<file path="config.mk">
export PLATFORM = ihp-sg13g2
export DESIGN_NAME = bcd_serial_subtractor
export DESIGN_NICKNAME = d
export VERILOG_FILES = /design/src/rtl/bcd_serial_subtractor.sv
export SDC_FILE = /design/constraint.sdc
export NUM_CORES = 1
export LEC_CHECK = 0
export BUFFER_PORTS_ARGS = -buffer_cell sg13g2_buf_2
export CORE_ASPECT_RATIO = 1.2
export CORE_MARGIN = 24
export CORE_UTILIZATION = 35
export CTS_CLUSTER_DIAMETER = 100
export CTS_CLUSTER_SIZE = 6
export DETAILED_ROUTE_END_ITERATION = 8
export GPL_ROUTABILITY_DRIVEN = 1
export GPL_TIMING_DRIVEN = 1
export PLACE_DENSITY = 0.59
export SLEW_MARGIN = 20
export SYNTH_ARGS = -nofsm -noshare
export SYNTH_HDL_FRONTEND = slang
export SYNTH_SLANG_ARGS = --single-unit
</file>
<file path="constraint.sdc">
create_clock -name clk -period 5.9 [get_ports clk]
set_clock_uncertainty 0.05 [all_clocks]
set_input_delay 0.59 -clock clk [delete_from_list [all_inputs] [get_ports clk]]
set_output_delay 0.59 -clock clk [all_outputs]
set_load 0.01 [all_outputs]
</file>
<file path="src/rtl/bcd_serial_subtractor.sv">
// Serial packed-BCD subtractor: A - B one digit per clock, LSD first, with a
// sign-magnitude result. Negative results are recovered by a second
// complementing pass over the working register.
module bcd_serial_subtractor #(
  parameter int DIGITS = 4
) (
  input  logic                  clk,
  input  logic                  rst_n,
  input  logic                  start,
  input  logic [4*DIGITS-1:0]   a,
  input  logic [4*DIGITS-1:0]   b,
  output logic                  busy,
  output logic                  done,
  output logic [4*DIGITS-1:0]   diff,
  output logic                  neg,
  output logic                  err
);

  localparam int W  = 4 * DIGITS;
  localparam int IW = (DIGITS > 1) ? $clog2(DIGITS) : 1;

  typedef enum logic [1:0] {IDLE, SUB, COMP, DONE} state_t;

  // Handshake: start is sampled only while busy=0 (IDLE or DONE); done is a
  // single-cycle pulse in DONE, and diff/neg/err are valid from that cycle
  // until the next DONE entry.
  state_t          state_q, state_d;
  logic [W-1:0]    a_q, a_d, b_q, b_d, res_q, res_d, diff_q, diff_d;
  logic [IW-1:0]   idx_q, idx_d;
  logic            borrow_q, borrow_d, chk_q, chk_d;
  logic            neg_q, neg_d, err_q, err_d;

  logic [IW+1:0]   sh;
  logic [3:0]      x_dig, y_dig, d_dig;
  logic [4:0]      t;
  logic            b_out, last;
  logic [W-1:0]    res_wr;

  function automatic logic has_bad(input logic [W-1:0] v);
    has_bad = 1'b0;
    for (int i = 0; i < DIGITS; i++) begin
      if (v[4*i +: 4] > 4'd9) has_bad = 1'b1;
    end
  endfunction

  // One shared digit slice: SUB uses a_i - b_i, COMP uses 0 - d_i.
  always_comb begin
    sh     = {idx_q, 2'b00};
    x_dig  = (state_q == COMP) ? 4'd0 : 4'(a_q >> sh);
    y_dig  = (state_q == COMP) ? 4'(res_q >> sh) : 4'(b_q >> sh);
    t      = {1'b0, x_dig} - {1'b0, y_dig} - {4'd0, borrow_q};
    b_out  = t[4];
    d_dig  = b_out ? (t[3:0] + 4'd10) : t[3:0];
    res_wr = (res_q & ~(W'(4'hF) << sh)) | (W'(d_dig) << sh);
    last   = (idx_q == IW'(DIGITS - 1));
  end

  always_comb begin
    state_d  = state_q;
    a_d      = a_q;
    b_d      = b_q;
    res_d    = res_q;
    idx_d    = idx_q;
    borrow_d = borrow_q;
    chk_d    = chk_q;
    diff_d   = diff_q;
    neg_d    = neg_q;
    err_d    = err_q;
    case (state_q)
      IDLE, DONE: begin
        if (start) begin
          a_d      = a;
          b_d      = b;
          res_d    = '0;
          idx_d    = '0;
          borrow_d = 1'b0;
          chk_d    = 1'b1;
          state_d  = SUB;
        end else if (state_q == DONE) begin
          state_d = IDLE;
        end
      end
      SUB: begin
        if (chk_q) begin
          // First SUB cycle validates the latched operands before any digit work.
          chk_d = 1'b0;
          if (has_bad(a_q) || has_bad(b_q)) begin
            state_d = DONE;
            diff_d  = '0;
            neg_d   = 1'b0;
            err_d   = 1'b1;
          end
        end else begin
          res_d    = res_wr;
          borrow_d = b_out;
          idx_d    = idx_q + IW'(1);
          if (last) begin
            if (b_out) begin
              idx_d    = '0;
              borrow_d = 1'b0;
              state_d  = COMP;
            end else begin
              state_d = DONE;
              diff_d  = res_wr;
              neg_d   = 1'b0;
              err_d   = 1'b0;
            end
          end
        end
      end
      COMP: begin
        res_d    = res_wr;
        borrow_d = b_out;
        idx_d    = idx_q + IW'(1);
        if (last) begin
          state_d = DONE;
          diff_d  = res_wr;
          neg_d   = 1'b1;
          err_d   = 1'b0;
        end
      end
      default: state_d = IDLE;
    endcase
  end

  always_ff @(posedge clk or negedge rst_n) begin
    if (!rst_n) begin
      state_q  <= IDLE;
      a_q      <= '0;
      b_q      <= '0;
      res_q    <= '0;
      idx_q    <= '0;
      borrow_q <= 1'b0;
      chk_q    <= 1'b0;
      diff_q   <= '0;
      neg_q    <= 1'b0;
      err_q    <= 1'b0;
    end else begin
      state_q  <= state_d;
      a_q      <= a_d;
      b_q      <= b_d;
      res_q    <= res_d;
      idx_q    <= idx_d;
      borrow_q <= borrow_d;
      chk_q    <= chk_d;
      diff_q   <= diff_d;
      neg_q    <= neg_d;
      err_q    <= err_d;
    end
  end

  assign busy = (state_q == SUB) || (state_q == COMP);
  assign done = (state_q == DONE);
  assign diff = diff_q;
  assign neg  = neg_q;
  assign err  = err_q;

endmodule

</file>
==> results of run 1 <==
[state kept, by name (all words and copies together), names as in the netlist]
register	cells
res_q	16
err	1
a_q	16
idx_q	2
b_q	16
state_q	2
chk_q	1
neg	1
diff	16
borrow_q	1
[placed cells by master, fill, tap and decap left out, drive strengths merged, types with 8 or more instances in the layout]
cell,n
a21o,8
a21oi,9
a221oi,9
buf,104
dfrbpq,72
inv,12
mux2,41
mux4,10
nand2,47
nand2b,17
nor2,17
nor2b,8
o21ai,59
xnor2,9
[worst min-delay path by stage]
stage | end | depth (start not counted)
finish | diff[9] | 2
global route | diff[9] | 2
CTS | diff[9] | 2
detailed placement | diff[9] | 2
global placement | diff[2] | 2
floorplan | res_q[13] | 2
[metal layers]
layer	vias to the layer above	GRT usage	routed length (µm)
Metal5	-	0	13
Metal4	4	0.000985	278
Metal3	53	0.0817	5720
Metal2	1312	0.133	7310
Metal1	1548	-	-
[through the flow]
step | hold slack (ns) | util
after floorplan | 0.212 | -
after global placement | 0.225 | 0.383
after detailed placement | 0.227 | 0.383
after CTS | 0.234 | 0.423
after global routing | 0.240 | 0.423
final | 0.232 | 0.423
[cells by family after synthesis]
group	count (synthesis)
DFF	72
AOI/OAI and AO/OA	88
buffers and inverters	24
muxes	51
and+or+nand+nor	116
xor gates and xnor gates	13
[layout make-up]
type | instances | share of cell area
Timing Repair Buffer | 87 | 0.0882
Clock inverter | 8 | 0.00527
Inverter | 4 | 0.00263
Clock buffer | 17 | 0.0906
Sequential cell | 72 | 0.427
Multi-Input combinational cell | 268 | 0.387
[worst max-delay path: stages, from the launching register on]
cell	delay (ns)
dfrbpq_1	0.23
buf_1	0.15
nor2b_1	0.38
nor2_1	0.09
a221oi_1	0.37
nor2_1	0.13
a21o_1	0.14
a21o_2	0.17
a221oi_1	0.26
buf_1	0.24
buf_1	0.18
buf_1	0.18
buf_1	0.22
nand2_2	0.08
o21ai_1	0.04
==> flow_metrics.py, run 1 <==
metrics = {
    "critical_path": {
        "timing.rr.start": "state_q[1]",
        "endpoint": "diff[3]",
        "crit_start": "state_q[1]",
        "worst_r2r_path_depth": 14,
        "r2r_slack_ns": 2.85,
        "critical_path.max_fanout": 8,
        "r2r-end": "diff[3]",
        "worst-endpoint-arrival_ns": 3.16,
        "startpoint_type": "flip-flop",
        "critical_path_class": "reg2reg",
        "worstPathRequired_ns": 6.01,
        "cp-end-kind": "flip-flop",
    },
    "placement": {
        "dp.cells": 431,
        "gp_routability_congestion": 0.500,
        "dp_hpwl_mm": 10.7,
        "io_buffers": 54,
        "preCtsSetupSlack_ns": 2.86,
        "place_area_um2": 7470,
    },
    "logic_synthesis": {
        "postSynthNetCount": 399,
        "synth-simple-area-share": 0.142,
        "synth.mux.area_fraction": 0.160,
        "synth_most_common_cell": "dfrbpq_1",
        "yosysWarningCount": 1,
        "netlist_instances": 364,
        "synth_area_leaders": "dfrbpq_1 (50%), mux2_1 (11%), o21ai_1 (7.6%), mux4_1 (5.4%), nand2_1 (3.7%)",
        "synth_top_area_share": 0.502,
        "synth_cell_type_count": 30,
        "synth_compound_area_frac": 0.126,
        "synth_seq_cells": 72,
        "synth_area_leader_cell": "dfrbpq_1",
        "synth-main-ff-cell": "dfrbpq_1",
        "synth_comb_area_leader": "multiplexers",
        "synth_xor_area_frac": 0.0269,
        "ys_top_cells_by_count": "dfrbpq_1 (72), o21ai_1 (59), mux2_1 (41), nand2_1 (36), nor2_1 (17)",
        "syn_avg_cell_area_um2": 19.3,
        "synth_seq_area_share": 0.502,
        "syn_area_um2": 7020,
    },
    "timing": {
        "finalCritPeriodShare": 0.516,
        "slew_violations": 0,
        "clock.fmax_mhz": 328,
        "tightest_slew_ns": 0.449,
        "setup_viol": 0,
        "rsz0062_at_grt": "false",
        "finalSetupTns_ns": 0,
        "drv_fanout": 1,
        "timing.final.ws_setup_ns": 2.85,
        "hold_violations": 0,
        "max_slew_margin": 0.821,
        "min_period_ns": 3.05,
    },
    "final_layout": {
        "drive_above_1_share": 0.184,
        "areaGrowthSynthToFinish_pct": 17.7,
        "fin_nets": 485,
        "multi_input_area_um2": 3200,
        "instances_no_fill": 456,
        "stdcell_area_um2": 8270,
        "ff_latch_area_um2": 3530,
        "n_fill_cell": 1181,
        "diodes": 0,
    },
    "route": {
        "drcViolationCount": 0,
        "first_pass_iters": 4,
        "wirelength_mm": 13.3,
        "drt_iter0_drc": 109,
        "ant_nets": 0,
        "num_vias": 2917,
        "post_drt_wl_per_cell_um": 29.2,
        "via_per_inst": 6.40,
    },
    "status": {
        "violations": "fanout limit",
        "status": "complete, but fails checks",
    },
    "clock_network": {
        "cts_made_buffers": 17,
        "cts_root_buf": "buf_8",
        "cts-resized-gates": 0,
        "clock_path_buffers": 2,
        "clock_latency_ns": 0.29,
        "postCtsHoldBufs": 0,
        "cts_tree": "done",
        "clkSlewWorstSetupHoldPaths_ns": 0.03,
        "post_cts.repair.setup_buffers": 0,
        "htreeDepth": 4,
        "cts_num_sinks": 72,
    },
    "die": {
        "io_pins": 55,
        "die_h_um": 203,
        "die_width_um": 177,
        "initial_utilization": 0.360,
        "design.core.area_um2": 19500,
        "n_tap_cell": 0,
        "rows": 40,
        "die_area_um2": 36000,
    },
    "job": {
        "maxCapViolCount": 0,
    },
    "global_routing": {
        "grt_start_max_net_pins": 17,
        "grt_pass1_vias": 3119,
        "grt_pass1_wl_mm": 21.2,
        "grtUsageTotal": 0.0525,
        "overflow": 0,
        "antenna_found_initial": 0,
    },
    "worst_hold_path": {
        "min_path_type": "reg2reg",
        "hp-start": "diff[9]",
    },
}
Power of run 1 is not shown: default switching activity piles up to over one toggle a cycle in this logic, so the estimate is an artifact.
==> run 2: changes to the inputs <==
--- a/config.mk
+++ b/config.mk
@@ -14,7 +14,7 @@
 export DETAILED_ROUTE_END_ITERATION = 8
 export GPL_ROUTABILITY_DRIVEN = 1
 export GPL_TIMING_DRIVEN = 1
-export PLACE_DENSITY = 0.59
+export PLACE_DENSITY = 0.62
 export SLEW_MARGIN = 20
 export SYNTH_ARGS = -nofsm -noshare
 export SYNTH_HDL_FRONTEND = slang
==> constraint.sdc (replaced) <==
create_clock -name clk -period 2.64 [get_ports clk]
set_clock_uncertainty 0.05 [all_clocks]
set_input_delay 0.264 -clock clk [delete_from_list [all_inputs] [get_ports clk]]
set_output_delay 0.264 -clock clk [all_outputs]
set_load 0.01 [all_outputs]
==> run 2 against run 1 <==
  * First-iteration DRC count is 31% higher
  * Global-route usage about the same
  * Critical endpoint is now diff[5]
  * Sequential share of layout area is 0.27 points lower
  * Critical path type unchanged
  * Die area did not move
  * The flow still finishes with violations (fanout limit)
  * Highest routed layer is now Metal4
==> flow_metrics.py, run 2 (synthesized netlist as in run 1, its figures left out) <==
metrics = {
    "status": {
        "status": "complete, but fails checks",
        "violations": "fanout limit",
    },
    "route": {
        "num_vias": 2983,
        "first_pass_iters": 4,
        "drt_iter0_drc": 143,
        "ant_nets": 0,
        "wirelength_mm": 13.5,
        "via_per_inst": 6.47,
        "drcViolationCount": 0,
        "post_drt_wl_per_cell_um": 29.4,
    },
    "die": {
        "rows": 40,
        "initial_utilization": 0.360,
        "n_tap_cell": 0,
        "die_area_um2": 36000,
        "die_width_um": 177,
        "die_h_um": 203,
        "design.core.area_um2": 19500,
        "io_pins": 55,
    },
    "timing": {
        "rsz0062_at_grt": "false",
        "clock.fmax_mhz": 458,
        "finalSetupTns_ns": 0,
        "setup_viol": 0,
        "tightest_slew_ns": 0.444,
        "hold_violations": 0,
        "slew_violations": 0,
        "finalCritPeriodShare": 0.827,
        "drv_fanout": 1,
        "max_slew_margin": 0.823,
        "min_period_ns": 2.18,
    },
    "worst_hold_path": {
        "worstHoldPathCells": 2,
        "holdPathEnd": "a_q[1]",
        "hp-start": "a[1]",
        "min_path_type": "in2reg",
    },
    "critical_path": {
        "critical_path_class": "reg2reg",
        "r2r_slack_ns": 0.46,
        "cp-end-kind": "flip-flop",
        "worstPathRequired_ns": 2.75,
        "r2r-end": "diff[5]",
        "critical_path.max_fanout": 7,
        "worst-endpoint-arrival_ns": 2.30,
        "startpoint_type": "flip-flop",
        "timing.rr.start": "idx_q[0]",
        "worst_r2r_path_depth": 13,
    },
    "job": {
        "maxCapViolCount": 0,
    },
    "global_routing": {
        "grt_start_max_net_pins": 17,
        "grt_util_metal3": 0.0859,
        "overflow": 0,
        "globalRoutemetal2Util": 0.128,
        "grt_pass1_vias": 3151,
        "grt-busiest-layer": "Metal2",
        "grtUsageTotal": 0.0526,
        "grt_pass1_wl_mm": 21.1,
        "grtUsagemetal4": 0.000493,
        "antenna_found_initial": 0,
    },
    "clock_network": {
        "cts_root_buf": "buf_8",
        "clock_latency_ns": 0.30,
        "clkSlewWorstSetupHoldPaths_ns": 0.03,
        "cts_num_sinks": 72,
        "clock_path_buffers": 2,
        "cts-resized-gates": 0,
        "cts_made_buffers": 17,
        "postCtsHoldBufs": 0,
        "htreeDepth": 4,
        "post_cts.repair.setup_buffers": 0,
        "cts_tree": "done",
    },
    "final_layout": {
        "mostFrequentLayoutCell": "dfrbpq_1",
        "areaGrowthSynthToFinish_pct": 18.5,
        "drive_above_1_share": 0.195,
        "layout_common_cells": "dfrbpq_1 (72), o21ai_1 (59), buf_2 (59), mux2_1 (41), nand2_1 (36)",
        "diodes": 0,
        "stdcell_area_um2": 8320,
        "fin_nets": 490,
    },
    "placement": {
        "place_area_um2": 7530,
        "gp_routability_congestion": 0.494,
        "io_buffers": 54,
        "dp_hpwl_mm": 10.8,
    },
}
run 2: cell types whose count changed in the layout (fill, tap and decap cells not counted):
| cell | delta |
|---|---|
| buf_4 | +1 |
| buf_1 | -1 |
| buf_2 | +5 |
run 2: area by class of cell:
type	instances	area (µm²)
fill	1182	11200
multi-input combinational	268	3200
timing repair buffer	92	782
inverter	4	21.8
clock inverter	8	43.5
clock buffer	17	749
sequential	72	3530
run 2: worst max-delay path by stage:
stage               endpoint  cells after the start     start  slack (ns)
finish               diff[5]                     13  idx_q[0]        0.46
detailed placement   diff[7]                     13  idx_q[0]        0.45
global placement     diff[1]                     13  idx_q[0]        0.51
global route         diff[5]                     13  idx_q[0]        0.26
CTS                  diff[7]                     13  idx_q[0]        0.44
floorplan           diff[10]                     11  idx_q[0]        0.70
run 2: layer usage:
layer / wire (µm) / vias up
Metal2: 6890 / 1369
Metal4: 451 / 0
Metal1: - / 1555
Metal3: 6200 / 59
Metal5: 0 / -
run 2: worst max-delay path: stages (launching register included):
cell      delay, ns
dfrbpq_1       0.21
buf_1          0.18
buf_1          0.22
mux4_1         0.21
mux2_1         0.18
nor2_1         0.07
a21o_1         0.14
a21o_2         0.17
a221oi_1       0.14
buf_2          0.15
buf_2          0.12
buf_4          0.13
nand2_2        0.05
o21ai_1        0.04
run 2: metrics by stage:
stage	instances	util	setup WS (ns)	hold slack [ns]
final	461	0.426	0.456	0.113
after global routing	461	0.426	0.259	0.0936
after CTS	461	0.426	0.439	0.0977
after detailed placement	436	0.386	0.450	0.224
after global placement	436	0.386	0.511	0.222
after floorplan	364	-	0.698	0.212
Power of run 2 is left out for the same reason.
==> run 3: changes to the inputs <==
==> constraint.sdc (replaced) <==
create_clock -name clk -period 1.9 [get_ports clk]
set_clock_uncertainty 0.05 [all_clocks]
set_input_delay 0.19 -clock clk [delete_from_list [all_inputs] [get_ports clk]]
set_output_delay 0.19 -clock clk [all_outputs]
set_load 0.01 [all_outputs]
==> run 3 against run 2 <==
  * The run ends with fanout limit, setup timing unresolved
  * Final cell count grew 8.2%
  * Utilization up 2.0 points
  * Register-to-register slack worse by 0.48 ns
  * Flip-flop and latch count unchanged
  * Die area is the same
  * Clock-buffer cell count is 7 higher
  * Setup slack worse by 0.48 ns
  * Critical path depth down 2
  * Critical path type unchanged
  * Highest routed layer is now Metal5
==> flow_metrics.py, run 3 (synthesized netlist as in run 1, its figures left out) <==
metrics = {
    "critical_path": {
        "worst-endpoint-arrival_ns": 2.03,
        "critical_path.max_fanout": 6,
        "worstPathRequired_ns": 2.01,
        "worst_path_largest_cell_delay_ns": 0.26,
        "critical_path_class": "reg2reg",
        "cp_slowest_cell": "mux4_1",
        "crit_family": "compound AO/OA/AOI/OAI gates",
        "worst_r2r_path_depth": 11,
        "startpoint_type": "flip-flop",
        "cp-end-kind": "flip-flop",
        "r2r_slack_ns": -0.02,
        "r2r-end": "diff[3]",
        "crit_buf_inv": 2,
        "crit_chain": "mux4_1 -> nand2b_2 -> a221oi_1 -> nor2_1 -> a21o_1 -> a21o_2 -> a221oi_1 -> buf_4 -> buf_2 -> nand2_2 -> o21ai_1",
        "crit_top_cell": "a221oi_1",
        "timing.rr.start": "idx_q[0]",
    },
    "clock_network": {
        "cts_tree": "done",
        "clock_path_buffers": 2,
        "postCtsHoldBufs": 0,
        "cts_made_buffers": 17,
        "clock_latency_ns": 0.30,
        "htreeDepth": 4,
        "clkSlewWorstSetupHoldPaths_ns": 0.03,
        "cts_root_buf": "buf_8",
        "cts_num_sinks": 72,
    },
    "placement": {
        "io_buffers": 54,
        "gp_routability_congestion": 0.501,
        "dp_hpwl_mm": 11.2,
        "preCtsSetupSlack_ns": -0.115,
    },
    "die": {
        "rows": 40,
        "initial_utilization": 0.360,
        "n_tap_cell": 0,
        "die_width_um": 177,
        "design.core.area_um2": 19500,
        "die_h_um": 203,
        "io_pins": 55,
        "die_area_um2": 36000,
    },
    "final_layout": {
        "mostFrequentLayoutCell": "dfrbpq_1",
        "multi_input_area_um2": 3220,
        "n_fill_cell": 1182,
        "ff_latch_area_um2": 3530,
        "diodes": 0,
        "fin_nets": 521,
        "areaGrowthSynthToFinish_pct": 24.1,
        "layout_common_cells": "dfrbpq_1 (71), buf_2 (64), o21ai_1 (59), buf_1 (58), mux2_1 (41)",
        "drive_above_1_share": 0.214,
    },
    "worst_hold_path": {
        "hp-start": "a[15]",
        "worstHoldPathCells": 2,
        "min_path_type": "in2reg",
        "holdPathEnd": "a_q[15]",
    },
    "route": {
        "wl_metal2_mm": 7.56,
        "first_pass_iters": 4,
        "num_vias": 3088,
        "dr_wl_metal3_mm": 6.08,
        "post_drt_wl_per_cell_um": 28.4,
        "drt_iter0_drc": 180,
        "ant_nets": 0,
        "wirelength_mm": 14.2,
        "via_per_inst": 6.19,
        "wl_metal4_um": 489,
        "drcViolationCount": 0,
    },
    "global_routing": {
        "overflow": 0,
        "grtUsageTotal": 0.0545,
        "antenna_found_initial": 0,
        "grt_pass1_wl_mm": 21.8,
        "grt_start_max_net_pins": 17,
        "grt_pass1_vias": 3230,
    },
    "timing": {
        "tightest_slew_ns": 0.430,
        "finalCritPeriodShare": 1.01,
        "drv_fanout": 1,
        "timing.final.ws_setup_ns": -0.0199,
        "min_period_ns": 1.92,
        "clock.fmax_mhz": 521,
        "setup_viol": 9,
        "slew_violations": 0,
        "rsz0062_at_grt": "true",
        "hold_violations": 0,
        "max_slew_margin": 0.829,
    },
    "job": {
        "maxCapViolCount": 0,
    },
    "status": {
        "status": "complete, but fails checks",
        "violations": "fanout limit, setup timing",
    },
}
[run 3: changes by cell type in the layout (fill, tap and decap cells not counted), moves of 3 or more]
cell,change
buf_1,+26
buf_2,+5
buf_8,+4
buf_4,+3
[run 3: cell type report]
cell class / count / share of cell area
sequential: 72 / 0.405
clock buffer: 24 / 0.0918
timing repair buffer: 123 / 0.127
clock inverter: 8 / 0.00500
multi-input combinational: 268 / 0.369
inverter: 4 / 0.00250
[run 3: worst max path at each step]
stage	from	to	depth (start not counted)
after floorplan	idx_q[0]	diff[10]	11
after global placement	idx_q[0]	diff[1]	11
after detailed placement	idx_q[0]	diff[5]	11
after CTS	idx_q[0]	diff[8]	11
after global routing	idx_q[0]	diff[0]	11
final	idx_q[0]	diff[3]	11
[run 3: metrics by stage]
stage | std cells | area, µm² | TNS [ns] | util | hold WS, ns
4_1_cts | 491 | 8610 | 0 | 0.441 | 0.0229
3_5_place_dp | 455 | 7730 | -1.31 | 0.396 | 0.224
3_3_place_gp | 455 | 7730 | -0.209 | 0.396 | 0.221
5_1_grt | 499 | 8710 | -1.46 | 0.446 | 0.0136
2_1_floorplan | 364 | 7020 | -0.0241 | - | 0.212
6_report | 499 | 8710 | -0.119 | 0.446 | 0.0382
[run 3: what timing repair did]
action | in CTS | in global routing
gates resized for setup | 2 | 11
endpoints found under the setup margin | 16 | 30
pin swaps | 2 | 8
setup buffers | 4 | 8
hold endpoints to repair | 0 | 0
[run 3: metal layers]
metal	global-route usage	part of all wire	up-vias
Metal1	-	-	1614
Metal2	0.139	0.53	1397
Metal3	0.0843	0.43	74
Metal4	0.000123	0.034	3
Metal5	0	0.0030	-
Power of run 3 is left out for the same reason.
